This run uses the IHP SG13G2 PDK with a modified .lib file. The gates' delay, capacitance and power values were changed, so the results differ from those of the original IHP SG13G2. The other PDK files (.lef, .gds, wire RC) are unchanged.

$ cat src/rtl/trap_ctl_pkg.sv
// Shared definitions for the trap-entry / trap-return controller.
package trap_ctl_pkg;

    localparam logic [1:0] PRIV_U = 2'b00;
    localparam logic [1:0] PRIV_S = 2'b01;
    localparam logic [1:0] PRIV_M = 2'b11;

    localparam int CAUSE_W = 6;

    typedef enum logic {
        TRAP_IDLE  = 1'b0,
        TRAP_REDIR = 1'b1
    } trap_state_t;

endpackage

$ cat src/rtl/trap_ctl.sv
// Trap entry / xRET controller: owns trap CSRs and privilege, flushes the pipe and
// issues a PC redirect to fetch.
// Redirect handshake: redir_valid rises with redir_pc, both hold stable until a cycle
// with redir_valid && redir_ready; the transfer completes on that rising edge.
module trap_ctl
    import trap_ctl_pkg::*;
#(
    parameter int XLEN = 64
) (
    input  logic            clk,
    input  logic            rst,
    input  logic            exc,
    input  logic [XLEN-1:0] exc_cause,
    input  logic [XLEN-1:0] exc_val,
    input  logic [XLEN-1:0] mem_pc,
    input  logic            mret,
    input  logic            sret,
    input  logic            stall_mem,
    input  logic [XLEN-1:0] mtvec,
    input  logic [XLEN-1:0] stvec,
    input  logic [XLEN-1:0] medeleg,
    output logic [1:0]      priv,
    output logic [XLEN-1:0] mepc,
    output logic [XLEN-1:0] mcause,
    output logic [XLEN-1:0] mtval,
    output logic [XLEN-1:0] sepc,
    output logic [XLEN-1:0] scause,
    output logic [XLEN-1:0] stval,
    output logic            mstatus_mie,
    output logic            mstatus_mpie,
    output logic            mstatus_sie,
    output logic            mstatus_spie,
    output logic            mstatus_spp,
    output logic [1:0]      mstatus_mpp,
    output logic            t_flush,
    output logic            redir_valid,
    output logic [XLEN-1:0] redir_pc,
    input  logic            redir_ready,
    output logic            busy
);

    trap_state_t state;
    logic        to_s;
    logic        accept;

    // Vector mode bits are ignored: traps always land on the aligned BASE.
    logic [3:0] unused_vec_bits;
    assign unused_vec_bits = {mtvec[1:0], stvec[1:0]};

    assign to_s   = (priv != PRIV_M) && medeleg[exc_cause[CAUSE_W-1:0]];
    assign accept = (state == TRAP_IDLE) && !stall_mem && (exc || mret || sret);

    always_ff @(posedge clk or posedge rst) begin
        if (rst) begin
            state        <= TRAP_IDLE;
            busy         <= 1'b0;
            priv         <= PRIV_M;
            mepc         <= '0;
            mcause       <= '0;
            mtval        <= '0;
            sepc         <= '0;
            scause       <= '0;
            stval        <= '0;
            mstatus_mie  <= 1'b0;
            mstatus_mpie <= 1'b0;
            mstatus_sie  <= 1'b0;
            mstatus_spie <= 1'b0;
            mstatus_spp  <= 1'b0;
            mstatus_mpp  <= 2'b00;
            t_flush      <= 1'b0;
            redir_valid  <= 1'b0;
            redir_pc     <= '0;
        end else begin
            t_flush <= 1'b0;
            case (state)
                TRAP_IDLE: begin
                    if (accept) begin
                        // Priority exc > mret > sret; the losers are simply dropped.
                        if (exc) begin
                            if (to_s) begin
                                sepc         <= mem_pc;
                                scause       <= exc_cause;
                                stval        <= exc_val;
                                mstatus_spie <= mstatus_sie;
                                mstatus_sie  <= 1'b0;
                                mstatus_spp  <= priv[0];
                                priv         <= PRIV_S;
                                redir_pc     <= {stvec[XLEN-1:2], 2'b00};
                            end else begin
                                mepc         <= mem_pc;
                                mcause       <= exc_cause;
                                mtval        <= exc_val;
                                mstatus_mpie <= mstatus_mie;
                                mstatus_mie  <= 1'b0;
                                mstatus_mpp  <= priv;
                                priv         <= PRIV_M;
                                redir_pc     <= {mtvec[XLEN-1:2], 2'b00};
                            end
                        end else if (mret) begin
                            priv         <= mstatus_mpp;
                            mstatus_mie  <= mstatus_mpie;
                            mstatus_mpie <= 1'b1;
                            mstatus_mpp  <= PRIV_U;
                            redir_pc     <= mepc;
                        end else begin
                            priv         <= {1'b0, mstatus_spp};
                            mstatus_sie  <= mstatus_spie;
                            mstatus_spie <= 1'b1;
                            mstatus_spp  <= 1'b0;
                            redir_pc     <= sepc;
                        end
                        t_flush     <= 1'b1;
                        redir_valid <= 1'b1;
                        busy        <= 1'b1;
                        state       <= TRAP_REDIR;
                    end
                end
                TRAP_REDIR: begin
                    if (redir_valid && redir_ready) begin
                        redir_valid <= 1'b0;
                        busy        <= 1'b0;
                        state       <= TRAP_IDLE;
                    end
                end
                default: begin
                    state <= TRAP_IDLE;
                    busy  <= 1'b0;
                end
            endcase
        end
    end

endmodule
$ cat config.mk
export PLATFORM = ihp-sg13g2
export DESIGN_NAME = trap_ctl
export DESIGN_NICKNAME = d
export VERILOG_FILES = /design/src/rtl/trap_ctl_pkg.sv /design/src/rtl/trap_ctl.sv
export SDC_FILE = /design/constraint.sdc
export NUM_CORES = 1
export LEC_CHECK = 0
export BUFFER_PORTS_ARGS = -buffer_cell sg13g2_buf_2
export CORE_AREA = 18 18 322 325
export CTS_CLUSTER_DIAMETER = 60
export DETAILED_ROUTE_END_ITERATION = 16
export DIE_AREA = 0 0 340 343
export LIB_FILES = /design/modified/sg13g2_stdcell_typ_1p20V_25C.lib
export PLACE_DENSITY = 0.67
export SLEW_MARGIN = 15
export SYNTH_ARGS = -nofsm -noshare
export SYNTH_HDL_FRONTEND = slang
export SYNTH_SLANG_ARGS = --single-unit
$ cat constraint.sdc
create_clock -name clk -period 13.45 [get_ports clk]
set_clock_uncertainty 0.15 [all_clocks]
set_input_delay 0 -clock clk [delete_from_list [all_inputs] [get_ports clk]]
set_output_delay 0 -clock clk [all_outputs]
set_load 0.03 [all_outputs]
$ cat ihp-sg13g2_excerpts/config.mk
# Some lines of ihp-sg13g2/config.mk
# The design's config.mk overrides what is set with ?=.
export DONT_USE_CELLS += \
sg13g2_lgcp_1 \
sg13g2_sighold \
sg13g2_slgcp_1 \
sg13g2_dfrbp_2
export IO_PLACER_V ?= Metal2
export IO_PLACER_H ?= Metal3
export MIN_ROUTING_LAYER    ?= Metal2
export MAX_ROUTING_LAYER    ?= Metal5
$ cat ihp-sg13g2_excerpts/tech.lef
# Some lines of ihp-sg13g2/lef/sg13g2_tech.lef
LAYER Metal2
  TYPE ROUTING ;
  DIRECTION VERTICAL ;
  PITCH 0.48 ;
  WIDTH 0.20 ;
END Metal2
LAYER Metal3
  TYPE ROUTING ;
  DIRECTION HORIZONTAL ;
  PITCH 0.42 ;
  WIDTH 0.20 ;
END Metal3
LAYER Metal4
  TYPE ROUTING ;
  DIRECTION VERTICAL ;
  PITCH 0.48 ;
  WIDTH 0.20 ;
END Metal4
LAYER Metal5
  TYPE ROUTING ;
  DIRECTION HORIZONTAL ;
  PITCH 0.42 ;
  WIDTH 0.20 ;
END Metal5
# Some lines of ihp-sg13g2/lef/sg13g2_stdcell.lef
SITE CoreSite
  CLASS CORE ;
  SIZE 0.48 BY 3.78 ;
END CoreSite
$ cat ihp-sg13g2_excerpts/setRC.tcl
# Some lines of ihp-sg13g2/setRC.tcl
# kohm/um and pF/um, for estimates until the routed wires are extracted.
set_layer_rc -layer Metal2 -resistance 2.53519E-03 -capacitance 1.69121E-04
set_layer_rc -layer Metal3 -resistance 1.54329E-03 -capacitance 1.82832E-04
set_layer_rc -layer Metal4 -resistance 6.31424E-04 -capacitance 1.66454E-04
set_layer_rc -layer Metal5 -resistance 6.84051E-04 -capacitance 8.57431E-05
set_wire_rc -signal -resistance 2.07259E-03 -capacitance 1.73072E-04
set_wire_rc -clock -resistance 2.48603E-03 -capacitance 1.44812E-04
$ cat ihp-sg13g2_excerpts/modified/cells.lib
/* modified .lib (not the original values) */
/* An excerpt, not the whole library; the values are the modified ones that the flow read. It holds,
   for a selection of cell families, the type with the most instances after synthesis of run 1. It
   also covers part of the worst setup path after synthesis of run 1. Some of that path's arcs have
   their delay table, with only the index points near the path's slews and loads. Of an arc's
   conditions, only those that set its delay on the path are kept. The other tables are samples, cut
   to their first index points. Everything else is left out. */
/* /design/modified/sg13g2_stdcell_typ_1p20V_25C.lib (modified) */
library (sg13g2_stdcell_typ_1p20V_25C) {
  delay_model : table_lookup;
  capacitive_load_unit (1,pf);
  leakage_power_unit : "1pW";
  time_unit : "1ns";
  voltage_unit : "1V";
  nom_voltage : 1.2;
  power_lut_template (POWER_7x7ds1) {
    variable_1 : input_transition_time;
    variable_2 : total_output_net_capacitance;
  }
  lu_table_template (TIMING_DELAY_7x7ds1) {
    variable_1 : input_net_transition;
    variable_2 : total_output_net_capacitance;
  }
  power_lut_template (passive_POWER_7x1ds1) {
    variable_1 : input_transition_time;
  }
  cell (sg13g2_a21o_1) {
    area : 12.7008;
    pin (X) {
      direction : "output";
      function : "((A1*A2)+B1)";
      timing () {
        related_pin : "A1";
        timing_sense : positive_unate;
        timing_type : combinational;
        when : "!B1";
        cell_fall (TIMING_DELAY_7x7ds1) {
          index_1 ("0.0966, 0.174, 0.3294");
          index_2 ("0.001, 0.0234");
          values ( \
            "0.180433, 0.27562", \
            "0.210164, 0.30796", \
            "0.253456, 0.356665" \
          );
        }
      }
    }
    pin (A1) {
      direction : "input";
      capacitance : 0.00290781;
    }
    pin (A2) {
      direction : "input";
      capacitance : 0.00300385;
    }
    pin (B1) {
      direction : "input";
      capacitance : 0.00281584;
    }
  }
  cell (sg13g2_a21oi_1) {
    area : 9.072;
    cell_leakage_power : 114.477;
    pin (Y) {
      direction : "output";
      function : "!((A1*A2)+B1)";
    }
    pin (A1) {
      direction : "input";
      capacitance : 0.00322489;
    }
    pin (A2) {
      direction : "input";
      capacitance : 0.00326295;
    }
    pin (B1) {
      direction : "input";
      capacitance : 0.00307977;
    }
  }
  cell (sg13g2_and4_1) {
    area : 14.5152;
    cell_leakage_power : 176.214;
    pin (X) {
      direction : "output";
      function : "(A*B*C*D)";
      timing () {
        related_pin : "A";
        timing_sense : positive_unate;
        timing_type : combinational;
        cell_rise (TIMING_DELAY_7x7ds1) {
          index_1 ("0.0186, 0.0966, 0.174");
          index_2 ("0.001, 0.0234, 0.039");
          values ( \
            "0.150194, 0.259578, 0.319728", \
            "0.189895, 0.300185, 0.360228", \
            "0.222321, 0.333821, 0.394264" \
          );
        }
      }
    }
    pin (A) {
      direction : "input";
      capacitance : 0.00175363;
    }
    pin (B) {
      direction : "input";
      capacitance : 0.00184688;
    }
    pin (C) {
      direction : "input";
      capacitance : 0.00184348;
    }
    pin (D) {
      direction : "input";
      capacitance : 0.00184937;
    }
  }
  cell (sg13g2_buf_4) {
    area : 14.5152;
    pin (X) {
      direction : "output";
      function : "A";
      timing () {
        related_pin : "A";
        timing_sense : positive_unate;
        timing_type : combinational;
        cell_fall (TIMING_DELAY_7x7ds1) {
          index_1 ("0.0186, 0.0966");
          index_2 ("0.001, 0.0936, 0.156");
          values ( \
            "0.0961647, 0.195035, 0.249571", \
            "0.153761, 0.254185, 0.308963" \
          );
        }
      }
    }
    pin (A) {
      direction : "input";
      capacitance : 0.00359109;
    }
  }
  cell (sg13g2_buf_8) {
    area : 23.5872;
    cell_leakage_power : 512.591;
    pin (X) {
      direction : "output";
      function : "A";
      internal_power () {
        related_pin : "A";
        rise_power (POWER_7x7ds1) {
          index_1 ("0.0186, 0.0966, 0.174");
          index_2 ("0.001, 0.1872");
          values ( \
            "0.0361679, 0.0403044", \
            "0.0354554, 0.0383177", \
            "0.0359006, 0.0377186" \
          );
        }
      }
    }
    pin (A) {
      direction : "input";
      capacitance : 0.00830881;
    }
  }
  cell (sg13g2_dfrbpq_1) {
    area : 48.9888;
    cell_leakage_power : 525.831;
    pin (Q) {
      direction : "output";
      function : "IQ";
      timing () {
        related_pin : "CLK";
        timing_sense : non_unate;
        timing_type : rising_edge;
        cell_rise (TIMING_DELAY_7x7ds1) {
          index_1 ("0.0186, 0.0966, 0.174");
          index_2 ("0.001, 0.0234");
          values ( \
            "0.268857, 0.381076", \
            "0.333479, 0.446687", \
            "0.377629, 0.49063" \
          );
        }
      }
    }
    pin (CLK) {
      direction : "input";
      capacitance : 0.0025758;
      internal_power () {
        rise_power (passive_POWER_7x1ds1) {
          index_1 ("0.0186, 0.0966");
          values ( \
            "0.00916884, 0.00884821" \
          );
        }
      }
    }
    pin (D) {
      direction : "input";
      capacitance : 0.00132025;
    }
    pin (RESET_B) {
      direction : "input";
      capacitance : 0.00473059;
    }
    ff (IQ,IQN) {
      clear : "RESET_B'";
      clocked_on : "CLK";
      next_state : "D";
    }
  }
  cell (sg13g2_inv_1) {
    area : 5.4432;
    cell_leakage_power : 47.2524;
    pin (Y) {
      direction : "output";
      function : "!(A)";
      timing () {
        related_pin : "A";
        timing_sense : negative_unate;
        timing_type : combinational;
        cell_rise (TIMING_DELAY_7x7ds1) {
          index_1 ("0.0186, 0.0966, 0.174");
          index_2 ("0.001, 0.0234");
          values ( \
            "0.0257059, 0.106121", \
            "0.0497917, 0.159224", \
            "0.0618241, 0.201288" \
          );
        }
      }
    }
    pin (A) {
      direction : "input";
      capacitance : 0.00249468;
    }
  }
  cell (sg13g2_mux2_1) {
    area : 18.144;
    cell_leakage_power : 248.802;
    pin (X) {
      direction : "output";
      function : "(!S*A0)+(S*A1)";
      timing () {
        related_pin : "S";
        timing_sense : negative_unate;
        timing_type : combinational;
        when : "(A0 * !A1)";
        cell_fall (TIMING_DELAY_7x7ds1) {
          index_1 ("0.0186, 0.0966");
          index_2 ("0.001, 0.0234");
          values ( \
            "0.148309, 0.219012", \
            "0.184031, 0.254657" \
          );
        }
      }
      internal_power () {
        related_pin : "S";
        rise_power (POWER_7x7ds1) {
          index_1 ("0.0186, 0.0966, 0.174");
          index_2 ("0.001, 0.0234, 0.039");
          values ( \
            "0.0084414, 0.00879535, 0.00882093", \
            "0.00835645, 0.00869246, 0.00874677", \
            "0.00832743, 0.0085976, 0.00865489" \
          );
        }
      }
    }
    pin (A0) {
      direction : "input";
      capacitance : 0.00244688;
    }
    pin (A1) {
      direction : "input";
      capacitance : 0.00253846;
    }
    pin (S) {
      direction : "input";
      capacitance : 0.00444427;
    }
  }
  cell (sg13g2_nand2_1) {
    area : 7.2576;
    cell_leakage_power : 82.0581;
    pin (Y) {
      direction : "output";
      function : "!(A*B)";
      timing () {
        related_pin : "A";
        timing_sense : negative_unate;
        timing_type : combinational;
        cell_rise (TIMING_DELAY_7x7ds1) {
          index_1 ("0.0186, 0.0966, 0.174");
          index_2 ("0.001, 0.0234, 0.039");
          values ( \
            "0.027716, 0.10597, 0.158717", \
            "0.0533208, 0.158006, 0.212635", \
            "0.0660987, 0.199236, 0.260389" \
          );
        }
      }
    }
    pin (A) {
      direction : "input";
      capacitance : 0.00207787;
    }
    pin (B) {
      direction : "input";
      capacitance : 0.00214425;
    }
  }
  cell (sg13g2_nor2_2) {
    area : 10.8864;
    pin (Y) {
      direction : "output";
      function : "!(A+B)";
      timing () {
        related_pin : "B";
        timing_sense : negative_unate;
        timing_type : combinational;
        cell_rise (TIMING_DELAY_7x7ds1) {
          index_1 ("0.0186, 0.0966");
          index_2 ("0.001, 0.0234");
          values ( \
            "0.046902, 0.149969", \
            "0.0778932, 0.201195" \
          );
        }
      }
    }
    pin (A) {
      direction : "input";
      capacitance : 0.00539709;
    }
    pin (B) {
      direction : "input";
      capacitance : 0.00521202;
    }
  }
  cell (sg13g2_nor2b_1) {
    area : 9.072;
    cell_leakage_power : 138.073;
    pin (Y) {
      direction : "output";
      function : "!(A+!B_N)";
    }
    pin (A) {
      direction : "input";
      capacitance : 0.00271884;
    }
    pin (B_N) {
      direction : "input";
      capacitance : 0.00210731;
    }
  }
  cell (sg13g2_o21ai_1) {
    area : 9.072;
    cell_leakage_power : 111.443;
    pin (Y) {
      direction : "output";
      function : "!((A1+A2)*B1)";
      timing () {
        related_pin : "A2";
        timing_sense : negative_unate;
        timing_type : combinational;
        cell_rise (TIMING_DELAY_7x7ds1) {
          index_1 ("0.0186, 0.0966");
          index_2 ("0.001, 0.0234, 0.039");
          values ( \
            "0.0918196, 0.339691, 0.508266", \
            "0.137999, 0.395627, 0.564754" \
          );
        }
      }
    }
    pin (A1) {
      direction : "input";
      capacitance : 0.00242752;
    }
    pin (A2) {
      direction : "input";
      capacitance : 0.00240523;
    }
    pin (B1) {
      direction : "input";
      capacitance : 0.00231093;
    }
  }
  cell (sg13g2_or4_1) {
    area : 14.5152;
    cell_leakage_power : 141.484;
    pin (X) {
      direction : "output";
      function : "(A+B+C+D)";
      timing () {
        related_pin : "C";
        timing_sense : positive_unate;
        timing_type : combinational;
        cell_fall (TIMING_DELAY_7x7ds1) {
          index_1 ("0.0186, 0.0966, 0.174");
          index_2 ("0.001, 0.0234");
          values ( \
            "0.267643, 0.407132", \
            "0.308903, 0.44942", \
            "0.343302, 0.485194" \
          );
        }
      }
    }
    pin (A) {
      direction : "input";
      capacitance : 0.00235494;
    }
    pin (B) {
      direction : "input";
      capacitance : 0.00227241;
    }
    pin (C) {
      direction : "input";
      capacitance : 0.00224259;
    }
    pin (D) {
      direction : "input";
      capacitance : 0.00216788;
    }
  }
}
The following results are with the modified .lib, not the original.
Cells and area after synthesis of run 1, for the excerpt's cell types
{ "synth_cells_by_type": {"columns": ["cell_type", "n", "total_area_um2"], "rows": [
  ["mux2_1", 466, 8455.1],
  ["dfrbpq_1", 460, 22534.8],
  ["nand2_1", 131, 950.7],
  ["o21ai_1", 74, 671.3],
  ["a21oi_1", 70, 635.0],
  ["buf_8", 42, 990.7],
  ["nor2b_1", 13, 117.9],
  ["a21o_1", 11, 139.7],
  ["inv_1", 10, 54.4],
  ["buf_4", 8, 116.1],
  ["nor2_2", 3, 32.7],
  ["and4_1", 1, 14.5],
  ["or4_1", 1, 14.5],
  ["other types (19)", 171, 1899.0],
  ["total", 1461, 36626.6]
]} }

Worst setup path after synthesis of run 1, arc by arc
No wires, ideal clock.
{ "synth_launch": {"kind": "input port to flip-flop", "port_arrival_ns": 0.0000} }
{ "synth_path_arcs": {"columns": ["cell_type", "arc", "edges", "input_slew_ns", "output_load_pF", "arc_delay_ns"], "rows": [
  ["buf_16", "A -> X", "rise -> rise", 0.0000, 0.0611, 0.0906],
  ["buf_8", "A -> X", "rise -> rise", 0.0435, 0.0448, 0.1312],
  ["mux2_1", "S -> X", "rise -> fall", 0.0563, 0.0023, 0.1696],
  ["o21ai_1", "A2 -> Y", "fall -> rise", 0.0350, 0.0027, 0.1207],
  ["nor4_1", "D -> Y", "rise -> fall", 0.1118, 0.0022, 0.0874],
  ["or4_1", "C -> X", "fall -> fall", 0.0553, 0.0092, 0.3382],
  ["a21o_1", "A1 -> X", "fall -> fall", 0.0996, 0.0034, 0.1920],
  ["buf_4", "A -> X", "fall -> fall", 0.0450, 0.0182, 0.1342],
  ["nor2_2", "B -> Y", "fall -> rise", 0.0458, 0.0084, 0.0944],
  ["buf_8", "A -> X", "rise -> rise", 0.0875, 0.0844, 0.1884],
  ["buf_16", "A -> X", "rise -> rise", 0.0875, 0.0572, 0.1548],
  ["buf_16", "A -> X", "rise -> rise", 0.0478, 0.0437, 0.1210],
  ["mux2_1", "S -> X", "rise -> fall", 0.0402, 0.0013, 0.1592]
]} }
{ "synth_path_end": {"t_arrival_ns": 1.9819, "t_required_ns": 13.0860, "setup_slack_ns": 11.1041} }

The following results are with the modified .lib, not the original.
==> results of run 1 <==
[placed cells by master, fill, tap and decap left out, drive strengths merged, types with 15 or more instances in the layout]
| master | Yosys | final |
|---|---|---|
| o21ai | 74 | 74 |
| mux2 | 466 | 466 |
| a21oi | 71 | 71 |
| inv | 11 | 17 |
| nor2 | 15 | 15 |
| dfrbpq | 460 | 460 |
| buf | 111 | 1164 |
| dlygate4sd3 | 0 | 318 |
| a22oi | 66 | 66 |
| nand2 | 131 | 131 |
[final cells by class]
type	instances	area, µm²	area share
repair buffers	1383	14460	0.2706
flip-flops and latches	460	22530	0.4218
inverters	11	61.69	0.001155
clock inverters	6	47.17	0.0008829
multi-input cells	879	12340	0.2309
clock buffers	99	3990	0.07467
[per-layer routing]
layer | global-route usage | share of wire | routed length [µm]
Metal3 | 0.1840 | 0.42 | 47590
Metal5 | 0 | 0.0010 | 117
Metal2 | 0.3138 | 0.52 | 60000
Metal4 | 0.01003 | 0.059 | 6705
[worst max path at each step]
stage	from	endpoint	slack, ps	depth (start not counted)
6_report	exc_cause[2]	mcause[38]$_DFFE_PP0P_	7500	18
5_1_grt	exc_cause[2]	mcause[50]$_DFFE_PP0P_	7210	18
4_1_cts	exc_cause[2]	mcause[50]$_DFFE_PP0P_	7530	18
3_5_place_dp	exc_cause[2]	mcause[38]$_DFFE_PP0P_	7490	17
3_3_place_gp	exc_cause[2]	mcause[52]$_DFFE_PP0P_	7550	17
2_1_floorplan	rst	busy$_DFFE_PP0P_	2930	1
[critical path, cell delays in order]
cell           delay [ps]
dlygate4sd3_1         530
buf_2                 200
buf_1                 330
buf_1                 460
mux2_1                220
nor2_1                 60
nor4_1                490
or4_1                 400
a21oi_2               260
nand2b_1              330
buf_1                 380
buf_1                 320
buf_1                 310
buf_1                 390
buf_1                 400
buf_1                 360
buf_1                 430
mux2_1                260
[state kept, by name, summed over array words and instances, names as in the netlist, 2 cells and up]
signal,count
mcause,64
mepc,64
mtval,64
redir_pc,64
scause,64
sepc,64
stval,64
mstatus_mpp,2
priv,2
[power by group]
part / switching, mW / internal [mW]
sequential: 0.291 / 2.29
combinational: 1.22 / 0.870
clock: 0.426 / 0.921
total: 1.94 / 4.09
[logic make-up after synthesis]
logic type,Yosys count,synth area share
and+or+nand+nor,183,0.03953
AOI/OAI and AO/OA,224,0.06022
DFF,460,0.6153
muxes,472,0.2371
buffers and inverters,122,0.04790
[timing repair]
| item | 4_1_cts | 5_1_grt |
|---|---|---|
| resized for setup | 0 | 0 |
| hold buffers | 318 | 0 |
| endpoints found under the hold margin | 451 | 0 |
[metrics by stage]
step                      area (µm²)  total power, mW  utilization  instances
final                          53430            6.030       0.5824       2838
after global routing           53430            6.254       0.5824       2838
after CTS                      53430            6.014       0.5824       2838
after detailed placement       44200            4.512       0.4818       2415
after global placement         44200            4.485       0.4818       2415
after floorplan                36630            3.717            -       1461
==> metrics.txt, run 1 <==
status complete, but fails checks; failing checks max-fanout violations; worst slack, placed about 7500 ps; GRT Total Usage 0.1232; Worst-Margin Slew 541.8 ps; antenna diode count 0; Hold Path Depth 6; most frequent cells after synthesis mux2_1 (466), dfrbpq_1 (460), nand2_1 (131); biggest area consumer among synthesized cells dfrbpq_1; syn nets between 1,500 and 2,000; #FFs+latches synth 460; Tap Cells 0; DRT iter0 DRCs between 1,000 and 1,500; fin worst setup slack around 7500 ps; mapped cell area ~37,000 µm²; vias per inst ~6.3; reg2reg setup slack approximately 8400 ps; max-slew violation count 0; Data arrival, critical path 6140 ps; Distinct cells, synth 32; Reg2Reg Capture Point mcause[38]$_DFFE_PP0P_; sequential area share after synthesis 0.6153; setup TNS 0 ps; Worst Hold Path EP mstatus_mie$_DFFE_PP0P_; max-fanout violation count 1; unrepaired setup endpoints after global routing no; Starting Density 0.3993; share of cells above drive strength 1 0.3372; top post-synthesis cells by area dfrbpq_1 (62%), mux2_1 (23%), buf_8 (2.7%), nand2_1 (2.6%), a22oi_1 (2.0%); crit path max fanout 8; DP HPWL 89,370 µm; Critical Path Source Type input port; Leak around 2300 nW; post-DR wirelength/cell 40.31 µm; GPL Wtd Cong slightly above 0.6; die area about 120,000 µm²; largest net degree at the start of global routing 17; Residual DRC 0; Core Region between 90,000 and 100,000 µm²; Avg Cell Area, Syn 25.07 µm²; slew margin rel. 0.7839; final net count about 3,200; post-route ant nets 0; crit path time final between 5000 and 6000 ps; Port Buffers around 850; Die Ht approximately 340 µm; clk buf depth 3; drt total wl between 100,000 and 150,000 µm; num ports 851; Hold Crit Start mret; Min Hold Slack roughly 100 ps; global-route wire length before repair approximately 160,000 µm; HP Class in -> reg; Setup Crit Path Kind in -> reg; count leader, synth mux2_1; CTS H-tree lvls 4; Num CTS Buffers 81; Worst VDD drop 1624 µV; die width between 300 and 400 µm; initial antenna violation count 0; Fin. Hold Viols 0; clock slew at reported path FFs around 40 ps; drt pass-1 iters 5; fmax between 0.15 and 0.2 GHz; yosys warns 1; PwrDens 112.9 nW/µm²; Clock Sinks 460; CP endpoint kind flop; Via Count about 18,000; final period utilization 0.4426; Mapped Cells roughly 1,500; post-synth top area share 0.6153; postcts setup bufs 0; CTS tree done; Congestion Overflow GR 0; ys flop type dfrbpq_1; MaxCap Viol Count 0; final setup vio count 0; vias in the first global route 18,415; fill count roughly 4,400; # rows 80; area grow syn2layout 45.87%; CTS root buf buf_16; FF-to-FF Start priv[0]$_DFFE_PP1P_; Critical Path RT around 14,000 ps; R2R depth 12; clock latency on the worst-skew pair ~540 ps
No activity file was read; power rests on OpenSTA's default activity.
==> inputs of run 2 (changes only) <==
==> constraint.sdc (replaced) <==
create_clock -name clk -period 5.5 [get_ports clk]
set_clock_uncertainty 0.15 [all_clocks]
set_input_delay 0 -clock clk [delete_from_list [all_inputs] [get_ports clk]]
set_output_delay 0 -clock clk [all_outputs]
set_load 0.03 [all_outputs]
The following results are with the modified .lib, not the original.
==> run 2 against run 1 <==
Effect of this change:
- the run still ends with max-fanout violations unresolved
- worst hold slack improved by 48 ps
- utilization rose by 1.0 points
- sequential share of layout area fell by 0.73 points
- first-iteration DRC count rose by 6.4%
- sequential cell count did not move
- critical path type unchanged
- cell area rose by 1.8%
- largest power group unchanged
- global-route usage barely moved
==> metrics.txt, run 2 (same netlist as run 1, synthesis figures left out) <==
share of cells above drive strength 1 0.3422; final period utilization 0.8942; clock latency on the worst-skew pair 560 ps; Post-Layout Cell Count 2,873; Metal3 wire length around 48,000 µm; antenna diode count 0; final setup vio count 0; HP Class in -> reg; slew margin rel. 0.7850; Worst VDD drop about 3800 µV; Core Region slightly above 90,000 µm²; reg2reg setup slack 1420 ps; # rows 80; Fin. Hold Viols 0; Num CTS Buffers between 80 and 90; most frequent cells in the layout buf_2 (859), mux2_1 (466), dfrbpq_1 (460); GRT Total Usage 0.1235; vias per inst 6.235; crit path max fanout 8; postcts setup bufs 0; Die Ht about 340 µm; drt pass-1 iters 5; DRT iter0 DRCs 1,351; placed insts approximately 2,400; DR WL Metal4 roughly 5600 µm; initial antenna violation count 0; DP HPWL 89,510 µm; Clock Sinks 460; Via Count between 15,000 and 20,000; Residual DRC 0; Setup Crit Path Kind in -> reg; post-DR wirelength/cell between 30 and 40 µm; unrepaired setup endpoints after global routing no; fmax a little over 0.2 GHz; GPL Wtd Cong ~0.65; slowest stage cell, crit path dlygate4sd3_1; max-slew violation count 0; Critical Path RT about 5700 ps; die area 116,600 µm²; Pwr Total 15.23 mW; status complete, but fails checks; vias in the first global route about 19,000; Critical Path, Cell by Cell dlygate4sd3_1 -> buf_2 -> buf_1 -> buf_2 -> mux2_1 -> nor2_1 -> nor4_1 -> or4_1 -> a21o_1 -> buf_2 -> buf_1 -> buf_1 -> a21oi_1 -> a22oi_1 -> dlygate4sd3_1; Critical Path Source Type input port; CTS root buf buf_16; CTS H-tree lvls 4; largest net degree at the start of global routing 17; global-route wire length before repair roughly 160,000 µm; Data arrival, critical path roughly 5100 ps; Worst-Margin Slew ~540 ps; WL Metal2 60,800 µm; num ports roughly 850; most common cell after layout, fill and taps aside buf_2; Starting Density 0.3993; setup TNS 0 ps; Critical Path Max Stage Delay around 650 ps; highest metal used Metal5; MaxCap Viol Count 0; post-route ant nets 0; Congestion Overflow GR 0; fill count 4,294; Leak approximately 2200 nW; Min Hold Slack approximately 150 ps; die width around 340 µm; final net count between 3,000 and 4,000; multi-input logic area between 10,000 and 15,000 µm²; failing checks max-fanout violations; clk buf depth 3; CP endpoint kind flop; Port Buffers about 850; FF/Latch Area between 20,000 and 25,000 µm²; drt total wl roughly 110,000 µm; crit path time final 4918 ps; PwrDens 280.1 nW/µm²; Tap Cells 0; CTS tree done; clock slew at reported path FFs roughly 40 ps; max-fanout violation count 1; area grow syn2layout 48.43%
## run 2: changes by cell type in the layout (fill, tap and decap cells not counted)
cell	previous run	this run
buf_1	219	227
buf_16	82	100
buf_2	855	859
buf_8	8	6
dlygate4sd3_1	318	320
inv_1	10	9
inv_2	6	11
inv_4	1	2
## run 2: critical path: cells and delay by family
kind,cells,cell delay (ps)
AOI/OAI and AO/OA,3,750
buffers and inverters,8,3190
muxes,1,160
and+or+nand+nor,3,970
## run 2: where the power goes
part | internal, mW | total [mW] | switching (mW)
sequential | 5.61 | 6.31 | 0.703
clock | 2.66 | 3.78 | 1.12
combinational | 2.13 | 5.13 | 3.00
## run 2: final timing paths
kind | start | depth (start not counted) | endpoint
worst max-delay path | exc_cause[2] | 15 | redir_pc[12]$_DFFE_PP0P_
worst min register to register | stval[29]$_DFFE_PP0P_ | 1 | stval[29]$_DFFE_PP0P_
worst min-delay path | exc_val[52] | 3 | mtval[52]$_DFFE_PP0P_
min in group asynchronous | rst | 4 | scause[36]$_DFFE_PP0P_
worst max register to register | priv[0]$_DFFE_PP1P_ | 9 | redir_pc[12]$_DFFE_PP0P_
max in group asynchronous | rst | 8 | redir_pc[40]$_DFFE_PP0P_
## run 2: layer usage
layer | track usage | vias to the layer above
Metal4 | 0.006349 | 12
Metal2 | 0.3147 | 8850
Metal5 | 0.0001743 | -
Metal3 | 0.1870 | 644
Metal1 | - | 8406
## run 2: final cells by class
| cell class | count | share of cell area |
|---|---|---|
| clock buffers | 112 | 0.08650 |
| clock inverters | 11 | 0.001535 |
| inverters | 11 | 0.001235 |
| multi-input cells | 879 | 0.2270 |
| flip-flops and latches | 460 | 0.4145 |
| repair buffers | 1400 | 0.2693 |
## run 2: timing repair
| item | 4_1_cts | 5_1_grt |
|---|---|---|
| setup endpoints to repair | 0 | 0 |
| resized for setup | 0 | 0 |
| hold buffers | 320 | 0 |
| hold endpoints to repair | 459 | 0 |
## run 2: per-stage QoR
stage | instance area (µm²) | utilization | setup slack, ps
floorplan | 36630 | - | 2415
global placement | 44360 | 0.4835 | 1256
detailed placement | 44360 | 0.4835 | 1145
CTS | 54370 | 0.5927 | 795.7
global route | 54370 | 0.5927 | 477.5
finish | 54370 | 0.5927 | 582.0
==> inputs of run 3 (changes only) <==
==> constraint.sdc (replaced) <==
create_clock -name clk -period 5.2 [get_ports clk]
set_clock_uncertainty 0.15 [all_clocks]
set_input_delay 0 -clock clk [delete_from_list [all_inputs] [get_ports clk]]
set_output_delay 0 -clock clk [all_outputs]
set_load 0.03 [all_outputs]
The following results are with the modified .lib, not the original.
==> run 3 against run 2 <==
Effect of this change:
- the flow still finishes with violations (max-fanout violations)
- wire length fell by 0.17%
- sequential power grew 6.2%
- worst hold slack better by 2.6 ps
- combinational power is 5.8% higher
- critical endpoint is now redir_pc[5]$_DFFE_PP0P_
- largest power group unchanged
==> metrics.txt, run 3 (same netlist as run 1, synthesis figures left out) <==
Starting Density 0.3993; crit path max fanout 8; Critical Path Max Stage Delay between 600 and 700 ps; area grow syn2layout 48.67%; max-slew violation count 0; DR WL Metal4 about 5300 µm; WL Metal2 a little over 60,000 µm; Reg2Reg Capture Point redir_pc[5]$_DFFE_PP0P_; reg2reg setup slack ~1100 ps; Tap Cells 0; drt pass-1 iters 5; placed insts 2,441; Fin. Hold Viols 0; Critical Path Source Type input port; Clock Sinks 460; FF/Latch Area roughly 23,000 µm²; failing checks max-fanout violations; final net count 3,237; die area 116,600 µm²; Worst Hold Path EP sepc[16]$_DFFE_PP0P_; MaxCap Viol Count 0; Hold Crit Start mem_pc[16]; Setup Crit Path Kind in -> reg; # rows 80; Core Region 91,740 µm²; Critical Path, Cell by Cell dlygate4sd3_1 -> buf_2 -> buf_2 -> buf_2 -> mux2_1 -> nor2_1 -> nor4_1 -> or4_1 -> a21o_1 -> buf_1 -> buf_1 -> buf_1 -> a21oi_1 -> a22oi_1 -> dlygate4sd3_1; Congestion Overflow GR 0; PwrDens just under 300 nW/µm²; Worst-Margin Slew 573.0 ps; initial antenna violation count 0; fill count roughly 4,300; DP HPWL 89,070 µm; Critical Path RT 5380 ps; R2R depth 9; postcts setup bufs 0; clock slew at reported path FFs approximately 40 ps; Metal3 wire length 47,930 µm; most frequent cells in the layout buf_2 (861), mux2_1 (466), dfrbpq_1 (460); Hold Path Depth 3; vias in the first global route between 15,000 and 20,000; slew margin rel. 0.7715; antenna diode count 0; post-CTS sizing 0; Data arrival, critical path around 4900 ps; Residual DRC 0; num ports around 850; Via Count between 15,000 and 20,000; Port Buffers approximately 850; status complete, but fails checks; CTS H-tree lvls 4; clk buf depth 3; drt total wl roughly 110,000 µm; slowest stage cell, crit path dlygate4sd3_1; vias per inst about 6.2; Leak around 2200 nW; largest net degree at the start of global routing 17; multi-input logic area 12,340 µm²; CTS root buf buf_16; Die Ht between 300 and 400 µm; final period utilization 0.9034; unrepaired setup endpoints after global routing no; HP Class in -> reg; Post-Layout Cell Count roughly 2,900; DRT iter0 DRCs around 1,300; die width roughly 340 µm; max-fanout violation count 1; post-DR wirelength/cell between 30 and 40 µm; final setup vio count 0; setup TNS 0 ps; GPL Wtd Cong approximately 0.66; CTS tree done; CP endpoint kind flop; post-layout util 0.5936; post-route ant nets 0; FF-to-FF Start priv[0]$_DFFE_PP1P_; most common cell after layout, fill and taps aside buf_2; fmax ~0.21 GHz; Worst VDD drop ~7800 µV; GRT Total Usage 0.1233; global-route wire length before repair about 160,000 µm; Num CTS Buffers a little over 80; Pwr Total approximately 16 mW; share of cells above drive strength 1 0.3435; clock latency on the worst-skew pair 560 ps; crit path time final ~4700 ps; highest metal used Metal4
run 3: cell count changes in the layout (fill, tap and decap cells not counted), sizes merged:
cell / before / now
dlygate4sd3: 320 / 321
buf: 1192 / 1197
run 3: worst max-delay path, delay by kind of cell:
family,cells,cell delay (ps)
simple gates,3,990
mux,1,130
compound gates,3,630
buf+inv,8,3120
run 3: power by group:
group,internal (mW),switching [mW]
Sequential,5.94,0.767
Clock,2.75,1.18
Combinational,2.27,3.16
run 3: layer usage:
layer / GRT usage / up-vias
Metal5: 0 / -
Metal1: - / 8420
Metal3: 0.1874 / 671
Metal4: 0.005509 / 0
Metal2: 0.3143 / 8684
run 3: how the worst max path moves through the flow:
stage                       startpoint                       end  depth (start not counted)  slack, ps
final                     exc_cause[2]   redir_pc[5]$_DFFE_PP0P_                         15        500
after global routing      exc_cause[2]  redir_pc[14]$_DFFE_PP0P_                         15        270
after CTS                 exc_cause[2]  redir_pc[23]$_DFFE_PP0P_                         15        610
after detailed placement  exc_cause[2]  redir_pc[17]$_DFFE_PP0P_                         13       1100
after global placement    exc_cause[3]     mtval[15]$_DFFE_PP0P_                         11       1210
after floorplan                    rst          busy$_DFFE_PP0P_                          1       2120
run 3: metrics by stage:
step / hold WS [ps] / cell area [µm²] / worst slack, ps
finish: 153.3 / 54460 / 502.5
global route: 34.11 / 54460 / 271.8
CTS: 64.21 / 54460 / 608.4
detailed placement: 124.7 / 44550 / 1104
global placement: 120.5 / 44550 / 1207
floorplan: 16.73 / 36630 / 2115
run 3: area by class of cell:
cell class                      count  area share
Inverter                           11    0.001233
Sequential cell                   460      0.4138
Timing Repair Buffer             1412      0.2726
Clock inverter                     11    0.001733
Multi-Input combinational cell    879      0.2266
Clock buffer                      106     0.08403
run 3: what timing repair did:
| action | in CTS | in global routing |
|---|---|---|
| endpoints found under the setup margin | 0 | 0 |
| hold endpoints to repair | 460 | 0 |
| hold buffers | 321 | 0 |
